==> config.mk <==
export PLATFORM = asap7
export DESIGN_NAME = imem_boot_loader
export DESIGN_NICKNAME = d
export VERILOG_FILES = /design/src/rtl/imem_boot_loader.sv
export SDC_FILE = /design/constraint.sdc
export NUM_CORES = 1
export LEC_CHECK = 0
export ABC_AREA = 1
export BUFFER_PORTS_ARGS = -buffer_cell BUFx4_ASAP7_75t_R
export CORE_MARGIN = 3
export CORE_UTILIZATION = 40
export CORNER = TC
export CTS_CLUSTER_SIZE = 40
export DETAILED_ROUTE_END_ITERATION = 6
export SYNTH_ARGS = -nofsm -noshare
export SYNTH_HDL_FRONTEND = slang
export SYNTH_SLANG_ARGS = --single-unit
==> constraint.sdc <==
# times in ps, capacitances in fF
create_clock -name CLK -period 509 [get_ports CLK]
set_input_delay 25.45 -clock CLK [delete_from_list [all_inputs] [get_ports CLK]]
set_output_delay 25.45 -clock CLK [all_outputs]
set_load 0.5 [all_outputs]
==> src/rtl/imem_boot_loader.sv <==
// Byte-stream program loader: packs LE bytes into 32-bit words, writes them to
// instruction memory and holds the CPU in reset until the image is complete.
module imem_boot_loader #(
    parameter logic [63:0] BASE_ADDR = 64'd0,
    parameter logic [31:0] MAX_WORDS = 32'd4096
) (
    input  logic        CLK,
    input  logic        RST,
    input  logic        START,
    input  logic        IN_VALID,
    input  logic [7:0]  IN_DATA,
    output logic        IN_READY,
    output logic [63:0] MEM_WADDR,
    output logic [31:0] MEM_DATAIN,
    output logic        MEM_WR,
    output logic        CPU_HOLD,
    output logic        DONE,
    output logic        ERR
);

    typedef enum logic [2:0] {
        S_IDLE, S_HDR, S_DATA, S_WRITE, S_DONE, S_ERROR
    } state_t;

    state_t      state, state_nxt;
    logic [1:0]  byte_idx;
    logic [23:0] acc;
    logic [31:0] word_idx;
    logic [31:0] len;
    logic        accept;
    logic        last_byte;
    logic [31:0] word_in;

    assign accept    = IN_VALID & IN_READY;
    assign last_byte = accept && (byte_idx == 2'd3);
    // first three bytes sit in acc, the fourth completes the word in place
    assign word_in   = {IN_DATA, acc};

    always_comb begin
        state_nxt = state;
        case (state)
            S_IDLE, S_DONE, S_ERROR: if (START) state_nxt = S_HDR;
            S_HDR: begin
                if (last_byte) begin
                    if (word_in == 32'd0)           state_nxt = S_DONE;
                    else if (word_in > MAX_WORDS)   state_nxt = S_ERROR;
                    else                            state_nxt = S_DATA;
                end
            end
            S_DATA:  if (last_byte) state_nxt = S_WRITE;
            S_WRITE: state_nxt = (word_idx + 32'd1 == len) ? S_DONE : S_DATA;
            default: state_nxt = S_IDLE;
        endcase
    end

    always_ff @(posedge CLK) begin
        if (!RST) begin
            state      <= S_IDLE;
            byte_idx   <= 2'd0;
            acc        <= 24'd0;
            word_idx   <= 32'd0;
            len        <= 32'd0;
            MEM_WADDR  <= BASE_ADDR;
            MEM_DATAIN <= 32'd0;
        end else begin
            state <= state_nxt;
            case (state)
                S_IDLE, S_DONE, S_ERROR: begin
                    if (START) begin
                        byte_idx <= 2'd0;
                        word_idx <= 32'd0;
                    end
                end
                S_HDR, S_DATA: begin
                    if (accept) begin
                        byte_idx <= byte_idx + 2'd1;
                        acc      <= {IN_DATA, acc[23:8]};
                    end
                    if (last_byte && state == S_HDR)
                        len <= word_in;
                    if (last_byte && state == S_DATA) begin
                        MEM_DATAIN <= word_in;
                        MEM_WADDR  <= BASE_ADDR + {30'd0, word_idx, 2'b00};
                    end
                end
                S_WRITE: word_idx <= word_idx + 32'd1;
                default: ;
            endcase
        end
    end

    assign IN_READY = (state == S_HDR) || (state == S_DATA);
    assign MEM_WR   = (state == S_WRITE);
    assign DONE     = (state == S_DONE);
    assign ERR      = (state == S_ERROR);
    assign CPU_HOLD = (state != S_DONE);

endmodule

**Word level (Yosys, flattened, before mapping)**

Cells that the tools add are included.

- Add/subtract/negate cells: 2
- Order comparisons: 1
- Equality and inequality tests: 12
- Multiplexer cells: 12
- Bitwise gates (word level): 1
- Reduce and logical (&&, ||, !) cells: 16

Operator list:

| operator | count |
|---|---|
| $pmux W32 S2 | 1 |
| $add A32 B1 Y32 const B | 1 |
| $eq A32 B32 Y1 | 1 |
| $gt A32 B13 Y1 const B | 1 |
| $logic_not A32 Y1 | 1 |
| $mux W32 | 1 |
| $mux W3 | 6 |
| $pmux W3 S4 | 1 |
| $ne A2 B2 Y1 const B | 4 |
| $reduce_and A2 Y1 | 4 |
| $eq A3 B2 Y1 const B | 2 |
| $eq A3 B3 Y1 const B | 2 |
| $reduce_and A3 Y1 | 2 |
| $mux W2 | 2 |
| $pmux W2 S2 | 1 |
| $reduce_bool A2 Y1 | 2 |
| $eq A3 B1 Y1 const B | 1 |
| $logic_and A1 B1 Y1 | 3 |
| $logic_not A3 Y1 | 1 |
| $ne A3 B3 Y1 const B | 1 |
| $reduce_or A3 Y1 | 1 |
| $add A2 B1 Y2 const B | 1 |
| $eq A2 B2 Y1 const B | 1 |
| $reduce_or A2 Y1 | 1 |
| 2 further kinds | 2 |

- Flip-flop bits (word level): 157
- Input port bits: 12
- Output and inout port bits: 101
- Word-level logic and storage cells: 51

**Logic depth before layout (Yosys ltp)**

Gate-level depths: netlist of run 1.

- Depth after elaboration: 6
- Gate-level depth with buffers: 16
- Mapped depth without buffers: 15

**Worst setup path before layout of run 1**

Ideal clock, no wire load.

- Path kind: flip-flop to flip-flop
- Start: register word_idx[2]
- End: register state[1]
- Arrival: 342.5 ps
- Path slack: 145.9 ps
- Stages on the path, launching flop included: 15
- Period minus slack after synthesis: 363.1 ps
- Cell sequence: DFFHQNx1 INVx1 NAND2x2 NOR2x2 NAND2x2 INVx3 NAND2x2 OAI21x1 OAI21x1 XNOR2x2 NAND2x1 NOR2x1 INVx2 OAI21x1 AOI21x1

- Cells in the longest elaborated chain, start to end: 4

RTL lines:

| element | line | RTL |
|---|---|---|
| start: declaration | 28 | `logic [31:0] word_idx;` |
| start signal: assignment | 86 | `S_WRITE: word_idx <= word_idx + 32'd1;` |
| $add A32 B1 Y32 | 51 | `S_WRITE: state_nxt = (word_idx + 32'd1 == len) ? S_DONE : S_DATA;` |
| $eq A32 B32 Y1 | 51 |  |
| $mux W3 | 51 |  |
| $pmux W3 S4 | 41 | `case (state)` |
| end signal: assignment | 66 | `state <= state_nxt;` |
| end: declaration | 25 | `state_t state, state_nxt;` |

Every way passes these cells.
A chain may end at the register's enable or synchronous reset.

**Worst setup path in the final report of run 1**

- Start: register state[0]
- End: register MEM_WADDR[26]

- Cells in the longest elaborated chain, start to end: 6
- Elaborated cells on any way between the ends: 8
- Those cells by class: eq/ne: 2; bitwise: 1; reduce/logical: 5

RTL lines:

| element | line | RTL |
|---|---|---|
| $eq A3 B1 Y1 / $eq A3 B2 Y1 (equally long branches) | 67, 92, 81 |  |
| $logic_or A1 B1 Y1 | 92 | `assign IN_READY = (state == S_HDR) \|\| (state == S_DATA);` |
| $and A1 B1 Y1 | 34 | `assign accept = IN_VALID & IN_READY;` |
| $logic_and A1 B1 Y1 | 35 | `assign last_byte = accept && (byte_idx == 2'd3);` |
| $logic_and A1 B1 Y1 | 81 | `if (last_byte && state == S_DATA) begin` |
| $reduce_and A2 Y1 (no source line) (*) | - |  |
| end signal: assignment | 83 | `MEM_WADDR <= BASE_ADDR + {30'd0, word_idx, 2'b00};` |
| end: declaration | 13 | `output logic [63:0] MEM_WADDR,` |

Every way passes the cells marked *; elsewhere a longest branch is shown, timed or not.

==> impl_metrics.ini, run 1 <==
[worst_hold_path]
hp-class = in -> reg
min_to = acc[22]$_SDFFE_PN0P_
holdPathStages = 4
hold_start = IN_DATA[6]

[grt]
grt_use_total_pct = 6.04
grt_max_degree = 156
overflow = 0
grt_pass1_wl_um = 4280
grt_pass1_vias = 7507

[floorplanning]
core_area_um2 = 303
dieArea_um2 = 558
num_rows = 64
ios = 113
die_h_um = 23.6
die_width_um = 23.6
start_util_pct = 40.9

[final_layout]
multi_input_area_um2 = 63.9
synthToLayoutAreaGrowth_pct = 13.1
regArea_um2 = 45.8
final_nets = 1119
fillers = 1560
n_antenna_cell = 0
layout-drive-gt1-share_pct = 33.5

[synth]
ys_seq_elements = 157
syn_area_um2 = 124
syn-instance-count = 1036
ys_types = 35
ys.warnings.count = 1
syn_area_per_cell_um2 = 0.120
seq_area_frac_synth_pct = 36.9

[setup_path]
worst_setup_path_start_kind = flop
end_kind = flop
worstReg2RegStart = state[0]$_SDFFE_PN0P_
arrival_ps = 577
ff2ff_setup_slack_ps = 10
cp-startpoint = state[0]$_SDFFE_PN0P_
worstPathMaxFanout = 128
rr_worst_depth = 10
critPathRequiredTime_ps = 587
critPathKind = reg -> reg
reg2reg_to = MEM_WADDR[26]$_SDFFE_PN0P_

[sta]
final_max_slew_viol_count = 0
fin_skew_ps = 7.35
slew_headroom_pct = 5.83
hold_viol_final = 0
worst_pin_slew_ps = 301
finalCritPeriodShare_pct = 97.9
setup_viol = 0
fmax_mhz = 2010
fin_setup_tns_ps = 0
period_minus_slack_ps = 499
rsz0062_at_grt = no

[clocking]
cts_tree = done
cts-buffers-inserted = 17
worstSkewPairLatency_ps = 89
htreeDepth = 4
cts_sinks = 157
clockRootBuffer = BUFx4
path_clk_slew_ps = 20
cts_buffer_depth = 2
cts_setup_buffers = 0

[pwr]
p_total_uw = 968
power_switching_share_pct = 32.1
power_density_mw_per_mm2 = 6900
p_leak_uw = 0.143
p_sw_uw = 310
ir_drop_v = 0.00295
combPwrFrac_pct = 20.2
intPower_uw = 657
clkPwrFrac_pct = 36.4
pwr-share-seq_pct = 43.4

[route]
postRouteAntennaNets = 0
post-route-drc-count = 0
drtIter0Drc = 215
route.vias.total = 8397
drt_wl_total_um = 2840
post_drt_wl_per_cell_um = 2.27
via_per_inst = 6.73
first_pass_iters = 4

[place]
port_buffers = 80
dp_hpwl_um = 2070
gp_congestion = 0.557

[status]
status = completed

[flow_run]
drv_cap = 0
state kept, by name (all words and copies together), names as in the netlist:
| signal | flops |
|---|---|
| MEM_DATAIN | 32 |
| MEM_WADDR | 32 |
| acc | 24 |
| byte_idx | 2 |
| len | 32 |
| state | 3 |
| word_idx | 32 |
cells in the mapped netlist:
master / number / area (um2)
NOR2x1: 86 / 7.52
BUFx6f: 3 / 0.437
OA211x2: 98 / 11.4
TIELOx1: 1 / 0.0437
XNOR2x2: 9 / 1.44
NAND2x1: 178 / 15.6
AND3x1: 9 / 0.787
INVx3: 3 / 0.219
OAI22x1: 2 / 0.292
AOI21x1: 15 / 1.75
AND3x2: 1 / 0.102
INVx2: 4 / 0.233
BUFx4f: 5 / 0.583
AND4x1: 6 / 0.612
NAND3x1: 10 / 1.60
XNOR2x1: 3 / 0.525
NAND2x2: 10 / 1.46
XOR2x2: 10 / 1.60
INVx1: 172 / 7.52
BUFx2: 70 / 5.10
OR4x1: 2 / 0.204
OA21x2: 54 / 5.51
NOR2x2: 5 / 0.729
AO32x1: 27 / 3.15
AO21x1: 9 / 0.787
OAI21x1: 28 / 3.27
OR3x1: 2 / 0.175
XOR2x1: 3 / 0.525
AOI221x1: 1 / 0.204
AND2x2: 45 / 3.94
NOR3x1: 3 / 0.481
AND2x4: 1 / 0.146
OR2x2: 1 / 0.0875
DFFHQNx1: 157 / 45.8
BUFx3: 3 / 0.262
per-layer routing:
layer / GRT usage, % / vias to the layer above / routed length, um / part of all wire, %
M4: 2.99 / 71 / 286 / 10
M2: 14.2 / 4568 / 1200 / 42
M5: 1.35 / 0 / 77 / 2.7
M3: 10.9 / 370 / 1270 / 45
M1: - / 3388 / - / -
M6: 0 / 0 / 0 / 0
M7: 0 / - / 0 / 0
how the worst max path moves through the flow:
stage / to / cells past startpoint
6_report: MEM_WADDR[26]$_SDFFE_PN0P_ / 10
5_1_grt: MEM_WADDR[23]$_SDFFE_PN0P_ / 11
3_5_place_dp: state[1]$_SDFFE_PN0P_ / 14
2_1_floorplan: state[1]$_SDFFE_PN0P_ / 14
3_3_place_gp: state[1]$_SDFFE_PN0P_ / 14
4_1_cts: state[1]$_SDFFE_PN0P_ / 14
per-stage QoR:
stage / cells / worst slack, ps / cell area (um2) / utilization [%] / hold WS [ps]
after floorplan: 1067 / 146 / 125 / - / 36.3
after global placement: 1200 / 93.8 / 132 / 43.5 / 63.7
after detailed placement: 1200 / 88.1 / 132 / 43.5 / 64.1
after CTS: 1248 / 88.3 / 140 / 46.3 / 4.89
after global routing: 1248 / 7.52 / 140 / 46.3 / 2.08
final: 1248 / 10.5 / 140 / 46.3 / 7.48
area by class of cell:
| type | instances | share of cell area [%] |
|---|---|---|
| clock buffer | 18 | 2.55 |
| clock inverter | 14 | 2.62 |
| inverter | 179 | 5.68 |
| multi-input combinational | 618 | 45.5 |
| sequential | 157 | 32.6 |
| tap | 128 | 2.66 |
| tie | 32 | 0.998 |
| timing repair buffer | 102 | 7.32 |
layout by cell type (no fill, tap or decap), types with 5 or more instances in the layout:
| master | n |
|---|---|
| NOR2x2 | 5 |
| NAND3x1 | 10 |
| AND4x1 | 6 |
| BUFx10 | 17 |
| AO32x1 | 27 |
| NAND2x2 | 10 |
| OA211x2 | 98 |
| AND2x2 | 45 |
| DFFHQNx1 | 157 |
| XOR2x2 | 10 |
| AO21x1 | 9 |
| NAND2x1 | 178 |
| BUFx4 | 81 |
| AOI21x1 | 15 |
| NOR2x1 | 86 |
| OA21x2 | 54 |
| OAI21x1 | 28 |
| AND3x1 | 9 |
| BUFx2 | 16 |
| INVx1 | 172 |
| TIELOx1 | 32 |
| XNOR2x2 | 9 |
power by group through the flow:
stage | logic [uW] | clock network, uW | registers (uW)
final | 196 | 352 | 420
after global routing | 208 | 366 | 421
after CTS | 197 | 355 | 420
after detailed placement | 194 | 0 | 434
after global placement | 195 | 0 | 434
after floorplan | 168 | 0 | 431
worst max-delay path, cell delays in order, from the launching register on:
cell and delay (ps):
DFFHQNx1 68, INVx1 31, AND3x2 45, NOR2x1 22, INVx2 14, AND2x4 39, INVx3 12, NOR2x1 23
NAND2x1 21, BUFx24 33, OA211x2 85
logic make-up after synthesis:
kind of cell	Yosys count	synth area share [%]
AOI/OAI and AO/OA	234	21.3
xor gates and xnor gates	25	3.30
buffers and inverters	260	11.6
DFF	157	36.9
other	1	0.0352
and+or+nand+nor	359	26.9
timing repair:
item | CTS | global route
hold endpoints to repair | 24 | 0
setup endpoints to repair | 0 | 0
hold buffers | 16 | 0
gates resized for setup | 0 | 0
No activity file was read; power rests on OpenSTA's default activity.
==> run 2: changes to the inputs <==
- CAP_MARGIN: unset -> 10
- GPL_TIMING_DRIVEN: unset -> 0
==> run 2 against run 1 <==
Against the previous run: first-iteration DRC count shrank 7.4%; highest routed layer unchanged; register-to-register slack gained 86 ps; total power grew 5.2%; critical path depth grew 2; count of clock-buffer cells in the layout grew 1; critical endpoint is now MEM_DATAIN[18]$_SDFFE_PN0P_.
==> impl_metrics.ini, run 2 (synthesis results as in run 1) <==
[pwr]
power_density_mw_per_mm2 = 6970
ir_drop_v = 0.00231
clkPwrFrac_pct = 37.7
pwr-share-seq_pct = 41.1
p_sw_uw = 320
combPwrFrac_pct = 21.2
intPower_uw = 698
power_switching_share_pct = 31.4
p_leak_uw = 0.152

[sta]
rsz0062_at_grt = no
slew_headroom_pct = 74.6
final_max_slew_viol_count = 0
fin_setup_tns_ps = 0
hold_viol_final = 0
setup_viol = 0
worst_pin_slew_ps = 81.3
fin_skew_ps = 7.07
fin_ws_ps = 96.9
fmax_mhz = 2430
finalCritPeriodShare_pct = 81.0
period_minus_slack_ps = 412

[place]
gp_congestion = 0.550
placed_cells = 1274
pre_cts_ws_ps = 101
dp_hpwl_um = 2370
port_buffers = 79
placed_cell_area_um2 = 137

[setup_path]
end_kind = flop
ff2ff_setup_slack_ps = 97
crit_slowest_cell = DFFHQNx1
worst_setup_path_start_kind = flop
critPathBufInv = 5
crit_chain = INVx1 -> AND3x2 -> NOR2x1 -> INVx2 -> AND2x4 -> INVx3 -> NOR2x1 -> NAND2x1 -> BUFx3 -> BUFx4f -> NAND2x1 -> OA211x2
crit_family = simple AND/OR/NAND/NOR gates
worstPathMaxFanout = 10
arrival_ps = 485
critPathRequiredTime_ps = 582
cpPeakStageDelay_ps = 69
critPathKind = reg -> reg

[route]
post_drt_wl_per_cell_um = 2.27
postRouteAntennaNets = 0
wl_m4_um = 311
drt_wl_total_um = 3010
route.vias.total = 8679
via_per_inst = 6.56
drtIter0Drc = 199
wl_m3_um = 1370
drt-m2-wl_um = 1230
post-route-drc-count = 0
first_pass_iters = 4

[final_layout]
synthToLayoutAreaGrowth_pct = 17.8
final_common_cell = NAND2x1
final_nets = 1195
stdcell_area_um2 = 146
final_cell_mix = NAND2x1, INVx1, DFFHQNx1
n_antenna_cell = 0
layout-drive-gt1-share_pct = 37.7
fin_cells = 1324

[clocking]
path_clk_slew_ps = 19
worstSkewPairLatency_ps = 87
clockRootBuffer = BUFx4
htreeDepth = 4
cts-buffers-inserted = 17
cts_setup_buffers = 0
cts_repair_resize_count = 0
cts_tree = done
cts_sinks = 157
cts_buffer_depth = 2

[grt]
grt_pass1_vias = 7988
grt_util_m4_pct = 2.98
overflow = 0
grtUsagem2_pct = 14.4
grt_use_total_pct = 6.45
gr-max-usage-layer = M2
grt.m3_usage_pct = 12.3
grt_pass1_wl_um = 4520
grt_max_degree = 19

[worst_hold_path]
hp-class = in -> reg

[floorplanning]
die_width_um = 23.6
ios = 113
dieArea_um2 = 558
core_area_um2 = 303
num_rows = 64
die_h_um = 23.6
start_util_pct = 40.9

[flow_run]
drv_cap = 0

[status]
status = completed
-- run 2: cell types whose count changed in the layout (fill, tap and decap cells not counted), sizes merged --
cell | previous run | this run
BUF | 120 | 197
CKINVDC | 9 | 8
-- run 2: worst register-to-register path: stages (launching register included) --
cell	delay, ps
DFFHQNx1	69
INVx1	32
AND3x2	46
NOR2x1	21
INVx2	16
AND2x4	28
INVx3	19
NOR2x1	26
NAND2x1	18
BUFx3	36
BUFx4f	40
NAND2x1	21
OA211x2	28
-- run 2: path summary, 6_finish.rpt --
check / endpoint / start / cells past startpoint
max: MEM_DATAIN[18]$_SDFFE_PN0P_ / state[0]$_SDFFE_PN0P_ / 12
min: acc[2]$_SDFFE_PN0P_ / IN_VALID / 4
max reg2reg: MEM_DATAIN[18]$_SDFFE_PN0P_ / state[0]$_SDFFE_PN0P_ / 12
min reg2reg: byte_idx[0]$_SDFFE_PN0P_ / byte_idx[0]$_SDFFE_PN0P_ / 2
-- run 2: final cells by class --
cell class                 instances  area [um2]
clock buffer                      19        4.24
fill                            1645         157
tie                               32        1.40
multi-input combinational        618        63.9
timing repair buffer              97        9.37
inverter                         179        7.98
sequential                       157        45.8
clock inverter                    13        3.32
buffer                            81        6.39
tap                              128        3.73
-- run 2: power groups by stage --
stage | registers (uW) | logic [uW] | clock network (uW)
4_1_cts | 419 | 215 | 386
6_report | 419 | 215 | 384
2_1_floorplan | 431 | 168 | 0
3_3_place_gp | 433 | 211 | 0
5_1_grt | 420 | 227 | 398
3_5_place_dp | 433 | 212 | 0
-- run 2: layer usage --
layer | part of all wire, % | up-vias
M1 | - | 3541
M3 | 45 | 394
M7 | 0 | -
M5 | 3.3 | 0
M6 | 0 | 0
M2 | 41 | 4670
M4 | 10 | 74
-- run 2: through the flow --
stage	hold WS, ps	total power, uW	util [%]
floorplan	36.3	599	-
global placement	63.5	644	45.3
detailed placement	63.5	645	45.3
CTS	2.98	1020	48.2
global route	3.88	1040	48.2
finish	6.57	1020	48.2
-- run 2: timing repair --
item | 4_1_cts | 5_1_grt
endpoints found under the hold margin | 30 | 0
endpoints found under the setup margin | 0 | 0
hold buffers | 18 | 0
==> run 3: changes to the inputs <==
- ABC_AREA: 1 -> 0
- clock period: 509 -> 340 ps (I/O delays scaled with it)
==> run 3 against run 2 <==
Against the previous run: the run now ends with negative setup slack unresolved; utilization up 2.1 points; setup slack got worse by 170 ps; register-to-register slack got worse by 170 ps; maximum frequency is 0.93% higher; critical endpoint is now state[2]$_SDFFE_PN0P_.
==> impl_metrics.ini, run 3 <==
[synth]
seq_area_frac_synth_pct = 39.1
ys_async_sr_fraction_pct = 0
synth_commonest_cells = DFFHQNx1, INVx1, OA211x2
ys_types = 34
netlist.area_leader.share_pct = 39.1
syn-instance-count = 950
yosysMostFrequentCell = DFFHQNx1
synth_area_leaders = DFFHQNx1, OA211x2, NAND2x1
syn_area_per_cell_um2 = 0.123
ys.warnings.count = 1
ys_seq_elements = 157
synth_top_area_cell = DFFHQNx1
ys.flop_type = DFFHQNx1
syn_area_um2 = 117

[setup_path]
end_kind = flop
critPathRequiredTime_ps = 412
critPathKind = reg -> reg
worst_setup_path_start_kind = flop
arrival_ps = 481
worstPathMaxFanout = 4

[sta]
slew_headroom_pct = 62.6
fin_ws_ps = -68.3
fmax_mhz = 2450
setup_viol = 3
period_minus_slack_ps = 408
hold_viol_final = 0
rsz0062_at_grt = yes
fin_skew_ps = 6.77
worst_pin_slew_ps = 120
timing.hold.ws_ps = 9.54
final_max_slew_viol_count = 0
fin_setup_tns_ps = -139
finalCritPeriodShare_pct = 120

[final_layout]
synthToLayoutAreaGrowth_pct = 22.5
fillers = 1495
n_antenna_cell = 0
final_common_cell = DFFHQNx1
final_cell_mix = DFFHQNx1, INVx1, OA211x2
layout-drive-gt1-share_pct = 44.4
fin_cells = 1270
fin_util_pct = 50.3
multi_input_area_um2 = 58.7
regArea_um2 = 45.9
final_nets = 1145

[route]
drt_wl_total_um = 3080
drtIter0Drc = 228
postRouteAntennaNets = 0
post-route-drc-count = 0
first_pass_iters = 4
post_drt_wl_per_cell_um = 2.43
route.vias.total = 8828
via_per_inst = 6.95

[grt]
gr-max-usage-layer = M2
grt_use_total_pct = 6.82
grtUsagem2_pct = 15.1
grt_util_m4_pct = 3.08
grt.m3_usage_pct = 13.3
grt_max_degree = 20
overflow = 0
grt_pass1_wl_um = 4570
grt_pass1_vias = 7912

[clocking]
cts_buffer_depth = 2
clockRootBuffer = BUFx4
cts_tree = done
htreeDepth = 4
cts-buffers-inserted = 17
worstSkewPairLatency_ps = 88
path_clk_slew_ps = 19
cts_sinks = 157

[floorplanning]
ios = 113
start_util_pct = 41.0
die_width_um = 23.1
num_rows = 62
dieArea_um2 = 534
die_h_um = 23.1
core_area_um2 = 286

[status]
violations = negative setup slack
status = complete, but fails checks

[pwr]
ir_drop_v = 0.00399
p_leak_uw = 0.158
power_density_mw_per_mm2 = 10900

[flow_run]
drv_cap = 0

[worst_hold_path]
hp-class = in -> reg

[place]
port_buffers = 79
placed_cells = 1184
gp_congestion = 0.579
dp_hpwl_um = 2310
## run 3: cell count changes in the layout (fill, tap and decap cells not counted), sizes merged, moves of 25 or more
cell	previous run	this run
NAND2	188	120
OA21	54	25
NOR2	91	25
BUF	197	244
AO21	9	47
OA211	98	126
OR3	2	27
INV	184	147
## run 3: path summary, 6_finish.rpt
| path | from | to | slack (ps) | depth (start not counted) |
|---|---|---|---|---|
| min reg2reg | byte_idx[1]$_SDFFE_PN0P_ | byte_idx[1]$_SDFFE_PN0P_ | 77 | 2 |
| min | IN_DATA[6] | acc[22]$_SDFFE_PN0P_ | 10 | 4 |
| max | word_idx[4]$_SDFFE_PN0P_ | state[2]$_SDFFE_PN0P_ | -68 | 9 |
| max reg2reg | word_idx[4]$_SDFFE_PN0P_ | state[2]$_SDFFE_PN0P_ | -68 | 9 |
## run 3: cell families (layout without fill, tap and decap cells)
| logic type | count (synthesis) | in the layout | share of synthesized area, % |
|---|---|---|---|
| AO/OA/AOI/OAI | 237 | 237 | 22.5 |
| XOR/XNOR | 37 | 37 | 5.08 |
| buffers and inverters | 236 | 401 | 11.3 |
| flip-flops | 157 | 157 | 39.1 |
| other | 1 | 32 | 0.0373 |
| AND/OR/NAND/NOR | 282 | 282 | 22.0 |
## run 3: stage by stage
| step | instance area (um2) | setup WS (ps) | power (uW) |
|---|---|---|---|
| floorplan | 119 | -63.3 | 936 |
| global placement | 130 | -98.9 | 1010 |
| detailed placement | 130 | -98.1 | 1010 |
| CTS | 143 | -70.1 | 1560 |
| global route | 144 | -77.2 | 1600 |
| finish | 144 | -68.3 | 1560 |
## run 3: cell type report
class                      instances  area share, %
multi-input combinational        556           40.8
sequential                       157           31.9
timing repair buffer             135           8.96
buffer                            91           4.98
inverter                         143           4.39
clock inverter                    14           2.76
clock buffer                      18           2.65
tap                              124           2.52
tie                               32          0.975
## run 3: where the power goes
| part | switching (uW) | internal [uW] | total, uW |
|---|---|---|---|
| logic | 209 | 172 | 381 |
| clock network | 285 | 275 | 560 |
| registers | 17.0 | 604 | 621 |
| total | 511 | 1050 | 1560 |
## run 3: per-layer routing
metal	routed length [um]	up-vias	share of wire, %
M7	0	-	0
M6	0	0	0
M5	89	2	2.9
M4	344	82	11
M3	1430	508	46
M2	1210	4732	39
M1	-	3504	-
## run 3: worst max-delay path: stages, from the launching register on
cell	delay, ps
DFFHQNx1	56
OR5x1	66
BUFx3	29
OR4x2	54
OA21x2	31
OR2x2	24
XNOR2x2	29
AND5x2	42
AND5x1	42
OR2x2	20
## run 3: timing repair
action                                  CTS  global route
hold buffers                             19             0
gates resized for setup                  26             6
setup buffers                            31             6
pin swaps                                17             7
endpoints found under the setup margin    9             5
hold endpoints to repair                 33             0
